### src/rtl/keccak_pad_stream_if.sv
`default_nettype none
`timescale 1ns/1ps
// +----------------------------------------------------------------------------+
// | Module   : keccak_pad_stream_if                                            |
// | Purpose  : Beat-in / padded-block-out handshake bundle for the padder.     |
// | Revision : 1.0 - initial release                                           |
// +----------------------------------------------------------------------------+
interface keccak_pad_stream_if #(
    parameter int RATE = 1088,
    parameter int W    = 64
);
    logic                   in_valid;
    logic                   in_ready;
    logic [W-1:0]           in_data;
    logic [$clog2(W+1)-1:0] in_bits;
    logic                   in_last;
    logic                   out_valid;
    logic                   out_ready;
    logic [RATE-1:0]        out_block;
    logic                   out_last;

    modport master (
        output in_valid, in_data, in_bits, in_last, out_ready,
        input  in_ready, out_valid, out_block, out_last
    );

    modport slave (
        input  in_valid, in_data, in_bits, in_last, out_ready,
        output in_ready, out_valid, out_block, out_last
    );
endinterface
`default_nettype wire

### src/rtl/keccak_pad_stream.sv
`default_nettype none
`timescale 1ns/1ps
// +----------------------------------------------------------------------------+
// | Module   : keccak_pad_stream                                               |
// | Purpose  : Streams W-bit beats into RATE-bit blocks, appends domain suffix |
// |            and pad10*1, spilling to a second block when padding overflows.|
// |            Define KPAD_ERR_EN to add the sticky err output.                |
// | Revision : 1.0 - initial release                                           |
// +----------------------------------------------------------------------------+
module keccak_pad_stream #(
    parameter int         RATE       = 1088,
    parameter int         W          = 64,
    parameter int         SUFFIX_LEN = 4,
    parameter logic [7:0] SUFFIX     = 8'b0000_1111
) (
    input  wire logic          clk,
    input  wire logic          rst,
    keccak_pad_stream_if.slave bus
`ifdef KPAD_ERR_EN
    ,
    output logic               err
`endif
);

    localparam int c_PW = $clog2(RATE + 1);
    localparam int c_BW = $clog2(W + 1);
    localparam int c_SW = $clog2(SUFFIX_LEN + 2);

    localparam logic [c_PW-1:0] c_RATE_P = c_PW'(RATE);
    localparam logic [c_PW-1:0] c_LIM    = c_PW'(SUFFIX_LEN + 1);
    localparam logic [c_BW-1:0] c_W_B    = c_BW'(W);

    // SUFFIX||1 left-justified in a block-wide vector; shifting it positions or consumes pad bits
    function automatic logic [RATE-1:0] pad_top();
        logic [RATE-1:0] v;
        v = '0;
        for (int i = 0; i < SUFFIX_LEN; i++) begin
            v[RATE-1-i] = SUFFIX[SUFFIX_LEN-1-i];
        end
        v[RATE-1-SUFFIX_LEN] = 1'b1;
        return v;
    endfunction

    localparam logic [RATE-1:0] c_PAD_TOP = pad_top();

    typedef enum logic [1:0] {
        S_FILL       = 2'd0,
        S_EMIT       = 2'd1,
        S_EMIT_SPILL = 2'd2
    } state_t;

    state_t            state_q, state_d;
    logic [RATE-1:0]   buf_q, buf_d;
    logic [c_PW-1:0]   ptr_q, ptr_d;
    logic              last_q, last_d;
    logic              spill_q, spill_d;
    logic [c_SW-1:0]   spill_n_q, spill_n_d;

    logic              w_take;
    logic [c_BW-1:0]   w_nbits;
    logic [W-1:0]      w_mask;
    logic [RATE-1:0]   w_beat;
    logic [RATE-1:0]   w_msg_buf;
    logic [c_PW-1:0]   w_ptr_new;
    logic [c_PW-1:0]   w_free;

    assign bus.in_ready  = (state_q == S_FILL) && !rst;
    assign bus.out_valid = (state_q != S_FILL);
    assign bus.out_block = buf_q;
    assign bus.out_last  = last_q;

    assign w_take    = bus.in_valid && (state_q == S_FILL);
    assign w_nbits   = !bus.in_last ? c_W_B :
                       ((bus.in_bits > c_W_B) ? c_W_B : bus.in_bits);
    assign w_mask    = ~({W{1'b1}} >> w_nbits);
    assign w_beat    = RATE'(bus.in_data & w_mask) << (RATE - W);
    assign w_msg_buf = buf_q | (w_beat >> ptr_q);
    assign w_ptr_new = ptr_q + c_PW'(w_nbits);
    assign w_free    = c_RATE_P - w_ptr_new;

    always_comb begin
        state_d   = state_q;
        buf_d     = buf_q;
        ptr_d     = ptr_q;
        last_d    = last_q;
        spill_d   = spill_q;
        spill_n_d = spill_n_q;

        case (state_q)
            S_FILL: begin
                if (w_take) begin
                    buf_d = w_msg_buf;
                    ptr_d = w_ptr_new;
                    if (bus.in_last) begin
                        // Bits of SUFFIX||1 past bit [0] fall off the shift and go to the spill block
                        buf_d   = w_msg_buf | (c_PAD_TOP >> w_ptr_new);
                        state_d = S_EMIT;
                        if (w_free > c_LIM) begin
                            buf_d[0] = 1'b1;
                            last_d   = 1'b1;
                            spill_d  = 1'b0;
                        end else begin
                            last_d    = 1'b0;
                            spill_d   = 1'b1;
                            spill_n_d = c_SW'(w_free);
                        end
                    end else if (w_ptr_new == c_RATE_P) begin
                        last_d  = 1'b0;
                        state_d = S_EMIT;
                    end
                end
            end

            S_EMIT: begin
                if (bus.out_ready) begin
                    if (spill_q) begin
                        buf_d   = (c_PAD_TOP << spill_n_q) | RATE'(1);
                        last_d  = 1'b1;
                        spill_d = 1'b0;
                        state_d = S_EMIT_SPILL;
                    end else begin
                        buf_d   = '0;
                        ptr_d   = '0;
                        last_d  = 1'b0;
                        state_d = S_FILL;
                    end
                end
            end

            S_EMIT_SPILL: begin
                if (bus.out_ready) begin
                    buf_d   = '0;
                    ptr_d   = '0;
                    last_d  = 1'b0;
                    state_d = S_FILL;
                end
            end

            default: begin
                state_d = S_FILL;
            end
        endcase
    end

    always_ff @(posedge clk or posedge rst) begin
        if (rst) begin
            state_q   <= S_FILL;
            buf_q     <= '0;
            ptr_q     <= '0;
            last_q    <= 1'b0;
            spill_q   <= 1'b0;
            spill_n_q <= '0;
        end else begin
            state_q   <= state_d;
            buf_q     <= buf_d;
            ptr_q     <= ptr_d;
            last_q    <= last_d;
            spill_q   <= spill_d;
            spill_n_q <= spill_n_d;
        end
    end

`ifdef KPAD_ERR_EN
    logic err_q;

    always_ff @(posedge clk or posedge rst) begin
        if (rst) begin
            err_q <= 1'b0;
        end else if (w_take && !bus.in_last && (bus.in_bits != c_W_B)) begin
            err_q <= 1'b1;
        end
    end

    assign err = err_q;
`else
    // Short non-last beats are silently widened to W bits.
`endif

endmodule
`default_nettype wire
### src/flat_wrapper.sv
// flat-port wrapper written by rule: the top's interface ports become plain ports
module keccak_pad_stream_flat 
#(
    parameter int         RATE       = 1088,
    parameter int         W          = 64,
    parameter int         SUFFIX_LEN = 4,
    parameter logic [7:0] SUFFIX     = 8'b0000_1111
)
  (clk, rst, bus_in_valid, bus_in_data, bus_in_bits, bus_in_last, bus_out_ready, bus_in_ready, bus_out_valid, bus_out_block, bus_out_last);
  keccak_pad_stream_if #(.RATE(RATE), .W(W)) bus_i ();
  input  wire logic clk;
  input  wire logic rst;
  input wire logic [$bits(bus_i.in_valid)-1:0] bus_in_valid;
  input wire logic [$bits(bus_i.in_data)-1:0] bus_in_data;
  input wire logic [$bits(bus_i.in_bits)-1:0] bus_in_bits;
  input wire logic [$bits(bus_i.in_last)-1:0] bus_in_last;
  input wire logic [$bits(bus_i.out_ready)-1:0] bus_out_ready;
  output wire logic [$bits(bus_i.in_ready)-1:0] bus_in_ready;
  output wire logic [$bits(bus_i.out_valid)-1:0] bus_out_valid;
  output wire logic [$bits(bus_i.out_block)-1:0] bus_out_block;
  output wire logic [$bits(bus_i.out_last)-1:0] bus_out_last;
  assign bus_i.in_valid = bus_in_valid;
  assign bus_i.in_data = bus_in_data;
  assign bus_i.in_bits = bus_in_bits;
  assign bus_i.in_last = bus_in_last;
  assign bus_i.out_ready = bus_out_ready;
  assign bus_in_ready = bus_i.in_ready;
  assign bus_out_valid = bus_i.out_valid;
  assign bus_out_block = bus_i.out_block;
  assign bus_out_last = bus_i.out_last;
  keccak_pad_stream #(.RATE(RATE), .W(W), .SUFFIX_LEN(SUFFIX_LEN), .SUFFIX(SUFFIX)) u_core (.clk(clk), .rst(rst), .bus(bus_i));
endmodule
### config.mk
export PLATFORM = ihp-sg13g2
export DESIGN_NAME = keccak_pad_stream_flat
export DESIGN_NICKNAME = d
export VERILOG_FILES = /design/src/rtl/keccak_pad_stream_if.sv /design/src/rtl/keccak_pad_stream.sv /design/src/flat_wrapper.sv
export SDC_FILE = /design/constraint.sdc
export NUM_CORES = 2
export LEC_CHECK = 0
export ABC_AREA = 1
export BUFFER_PORTS_ARGS = -buffer_cell sg13g2_buf_2
export CELL_PAD_IN_SITES_DETAIL_PLACEMENT = 1
export CELL_PAD_IN_SITES_GLOBAL_PLACEMENT = 1
export CORE_AREA = 30 30 590 593
export CTS_CLUSTER_SIZE = 4
export DETAILED_ROUTE_END_ITERATION = 10
export DIE_AREA = 0 0 620 623
export PLACE_DENSITY_LB_ADDON = 0.1
export SKIP_LAST_GASP = 1
export SLEW_MARGIN = 20
export SYNTH_ARGS = -nofsm -noshare
export SYNTH_HDL_FRONTEND = slang
export SYNTH_SLANG_ARGS = --single-unit
### constraint.sdc
create_clock -name clk -period 23 [get_ports clk]
set_input_delay 2.3 -clock clk [delete_from_list [all_inputs] [get_ports clk]]
set_output_delay 2.3 -clock clk [all_outputs]
set_load 0.03 [all_outputs]
==> impl_metrics.toml <==
[clock_tree]
numCtsBuffers = 358
cts_hold_buffers = 0
number_of_instances_resized_during_post_cts_repair = 0
clock_path_buffers = 4
clock_sink_count = 1106
clock-root-buffer = "buf_16"
path_clk_slew_ns = 0.02
clock_latency_late_sink_ns = 0.47
htreeDepth = 6
tritoncts = "built"
cts_post_setup_buffers_inserted = 0

[finish]
seqCellArea_um2 = 54200
layout.cells.most_common_list = "2,968 x nand2_1, 1,548 x buf_1, 1,430 x nand3_1"
layout.filler_cells = 22600
layout.nets = 13100
multi_input_comb_area_um2 = 71100
area_growth_syn_to_layout_pct = 19.7
fin_util_pct = 53.6
mostFrequentLayoutCell = "nand2_1"
fraction_of_layout_cells_with_a_size_suffix_above_1_pct = 13.1

[routing]
wl_metal2_um = 277000
via_per_inst = 7.39
dr.pass1.iters = 6
detailroute.wirelength.metal3_um = 328000
route.metal4.wl_um = 75200
wirelength_um = 696000
vias = 96800
detail_route.wl_per_cell_um = 53.2
remaining_drc_errors = 0
drt_first_iter_violations = 10300
antenna_left = 0

[setup_path]
critical-path-top-delay-family = "buffers and inverters"
crit_fanout = 8
worst-endpoint-required_ns = 23.33
end_kind = "register"
critical-path-slowest-cell = "nor2_1"
max_stage_delay_ns = 0.50
crit_path_frequent_cell = "buf_1"
arrival_ns = 6.53
critPathLaunchType = "primary input"
buffers_inverters_on_critical_path = 11
path_class = "in2reg"

[sta]
finalCriticalPeriod_ns = 6.20
fanout_violations = 1
tightest_slew_ns = 1.11
final-setup-viol-count = 0
final.setup_skew_ns = 0.0190
timing.final.hold_violations = 0
finalWorstSetupSlack_ns = 16.80
finalSetupTns_ns = 0
worst_rel_slew_slack_pct = 55.6
timing_max_transition_violations_final = 0
maxClockFrequency_mhz = 161
finalCritPeriodShare_pct = 27.0
fin_worst_hold_slack_ns = 0.281
unrepaired_setup_endpoints_after_global_routing = "no"

[pwr]
p_int_mw = 6.92
net-switching-power_mw = 5.50
static-leakage-power_nw = 8760
comb_power_share_pct = 43.4
worst_ir_drop_vdd_mv = 4.13
share_seq_of_total_power_pct = 28.6
power_density_nw_per_um2 = 74.0
sw_frac_of_total_pct = 44.2
clock_power_share_pct = 28.0

[yosys]
mappedNetlistArea_um2 = 140000
ys_ff_latch = 1106
synthTopCellsByArea = "dfrbpq_1 39%, nand2_1 15%, nand3_1 9.2%"
postSynthCellCount = 11200
post-synth-top-area-cell = "dfrbpq_1"
synth_fp_nets = 11300
synth.yosys.seq_area_share_pct = 38.6
synth_cell_types = 33
synth.avg_cell_area_um2 = 12.5
netlist.area_leader.share_pct = 38.6
synth-warning-count = 1

[place]
port-buffer-count = 1166
post-place-ws_ns = 16.66
gp_congestion = 0.721
dp.final_hpwl_um = 580000

[grt]
metal3_usage_pct = 38.0
globalRoute.busiestLayer = "Metal2"
grt_antenna_before_repair = 8
grt_start_max_net_pins = 17
grt_util_all_layers_pct = 22.2
grtUsagemetal4_pct = 5.04
gr-usage-metal2_pct = 45.3
number_of_global_route_vias_before_repair = 92200
grt_first_pass_wirelength_um = 924000
global_route.overflow_total = 0

[floorplan]
fp.coreArea_um2 = 313000
core.rowCount = 148
floorplan.initialDensity_pct = 44.8
chipHeight_um = 623
num_tap_cells = 0
die-area_um2 = 386000
fp.dieW_um = 620
ioPinCount = 1167

[outcome]
violations_in_the_final_reports = "max-fanout violations"
outcome = "finished, violations left"

[min_path]
timing.hold.worst.class = "reg2reg"

[job]
maxCapViolCount = 0
## cell type report
| type | count | share of cell area, % |
|---|---|---|
| inverters | 461 | 1.54 |
| diodes | 4 | 0.0130 |
| flip-flops and latches | 1106 | 32.3 |
| clock inverters | 1 | 0.00432 |
| multi-input cells | 8398 | 42.3 |
| clock buffers | 401 | 10.8 |
| repair buffers | 2714 | 13.0 |
## cells by family after synthesis
family          count (synthesis)  share of synthesized area (%)
xor+xnor                        9                         0.0931
compound gates               1714                           11.4
buf+inv                      1676                           10.7
simple gates                 6675                           39.2
flops                        1106                           38.6
## stage by stage
stage,cells,power (mW),instance area [um2]
floorplan,11200,6.53,140000
global placement,12700,8.58,150000
detailed placement,12700,8.67,150000
CTS,13100,12.1,168000
global route,13100,12.7,168000
finish,13100,12.4,168000
## synth_stat cells
library cell,count
inv_2,15
buf_1,767
dfrbpq_1,1106
nand2_2,44
nand3_1,1430
inv_1,440
nor3_2,4
a22oi_1,60
a21oi_2,19
a21oi_1,1102
nor2_2,55
nor3_1,203
inv_4,4
buf_16,15
buf_4,109
nand2b_1,356
o21ai_1,484
and2_1,12
inv_8,2
and3_1,3
xnor2_1,5
nor2b_2,3
nand4_1,593
a21o_1,32
buf_2,209
nand2_1,2968
a221oi_1,17
nor2b_1,54
nor2_1,903
xor2_1,4
nor4_1,21
nand3b_1,26
buf_8,115
## path summary, 6_finish.rpt
path,depth (start not counted),to,from,slack [ns]
setup / recovery,27,u_core.bus.out_block[102],bus_in_last,16.80
hold / removal,2,u_core.bus.out_block[308],u_core.bus.out_block[308],0.28
setup reg to reg,25,u_core.bus.out_block[102],u_core.ptr_q[0],18.62
hold reg to reg,2,u_core.bus.out_block[308],u_core.bus.out_block[308],0.28
max in group asynchronous,11,u_core.bus.out_block[649],rst,18.38
min in group asynchronous,3,u_core.bus.out_block[195],rst,2.30
## power groups by stage
stage                     clock network, mW  logic (mW)  registers (mW)
after floorplan                           0        2.52            4.01
after global placement                    0        5.04            3.54
after detailed placement                  0        5.12            3.55
after CTS                              3.44        5.16            3.54
after global routing                   3.53        5.59            3.58
final                                  3.48        5.39            3.55
## worst reg2reg max path, stage delays in order (launching register included)
cell	delay [ns]
dfrbpq_1	0.23
inv_1	0.20
nor2_2	0.10
a21oi_2	0.10
nand2_2	0.06
nand3_1	0.06
nand3_1	0.13
nand3_1	0.08
nand2_2	0.24
nand2_2	0.10
nand2_2	0.09
nand2_2	0.06
nand2_1	0.30
nor2_1	0.50
inv_2	0.25
buf_1	0.22
buf_1	0.29
buf_1	0.20
buf_1	0.18
buf_1	0.21
buf_1	0.20
nor2_1	0.11
a21oi_1	0.10
o21ai_1	0.09
nand2_1	0.10
o21ai_1	0.06
## registers in the layout (all words and copies together) (netlist names)
register              cells
u_core.bus.out_block   1088
u_core.ptr_q             11
u_core.spill_n_q          3
u_core.state_q            2
u_core.bus.out_last       1
u_core.spill_q            1
## per-layer routing
metal,vias up,part of all wire [%]
Metal1,41900,-
Metal3,6424,47
Metal5,-,2.2
Metal4,563,11
Metal2,47900,40
No activity file was read; power rests on OpenSTA's default activity.
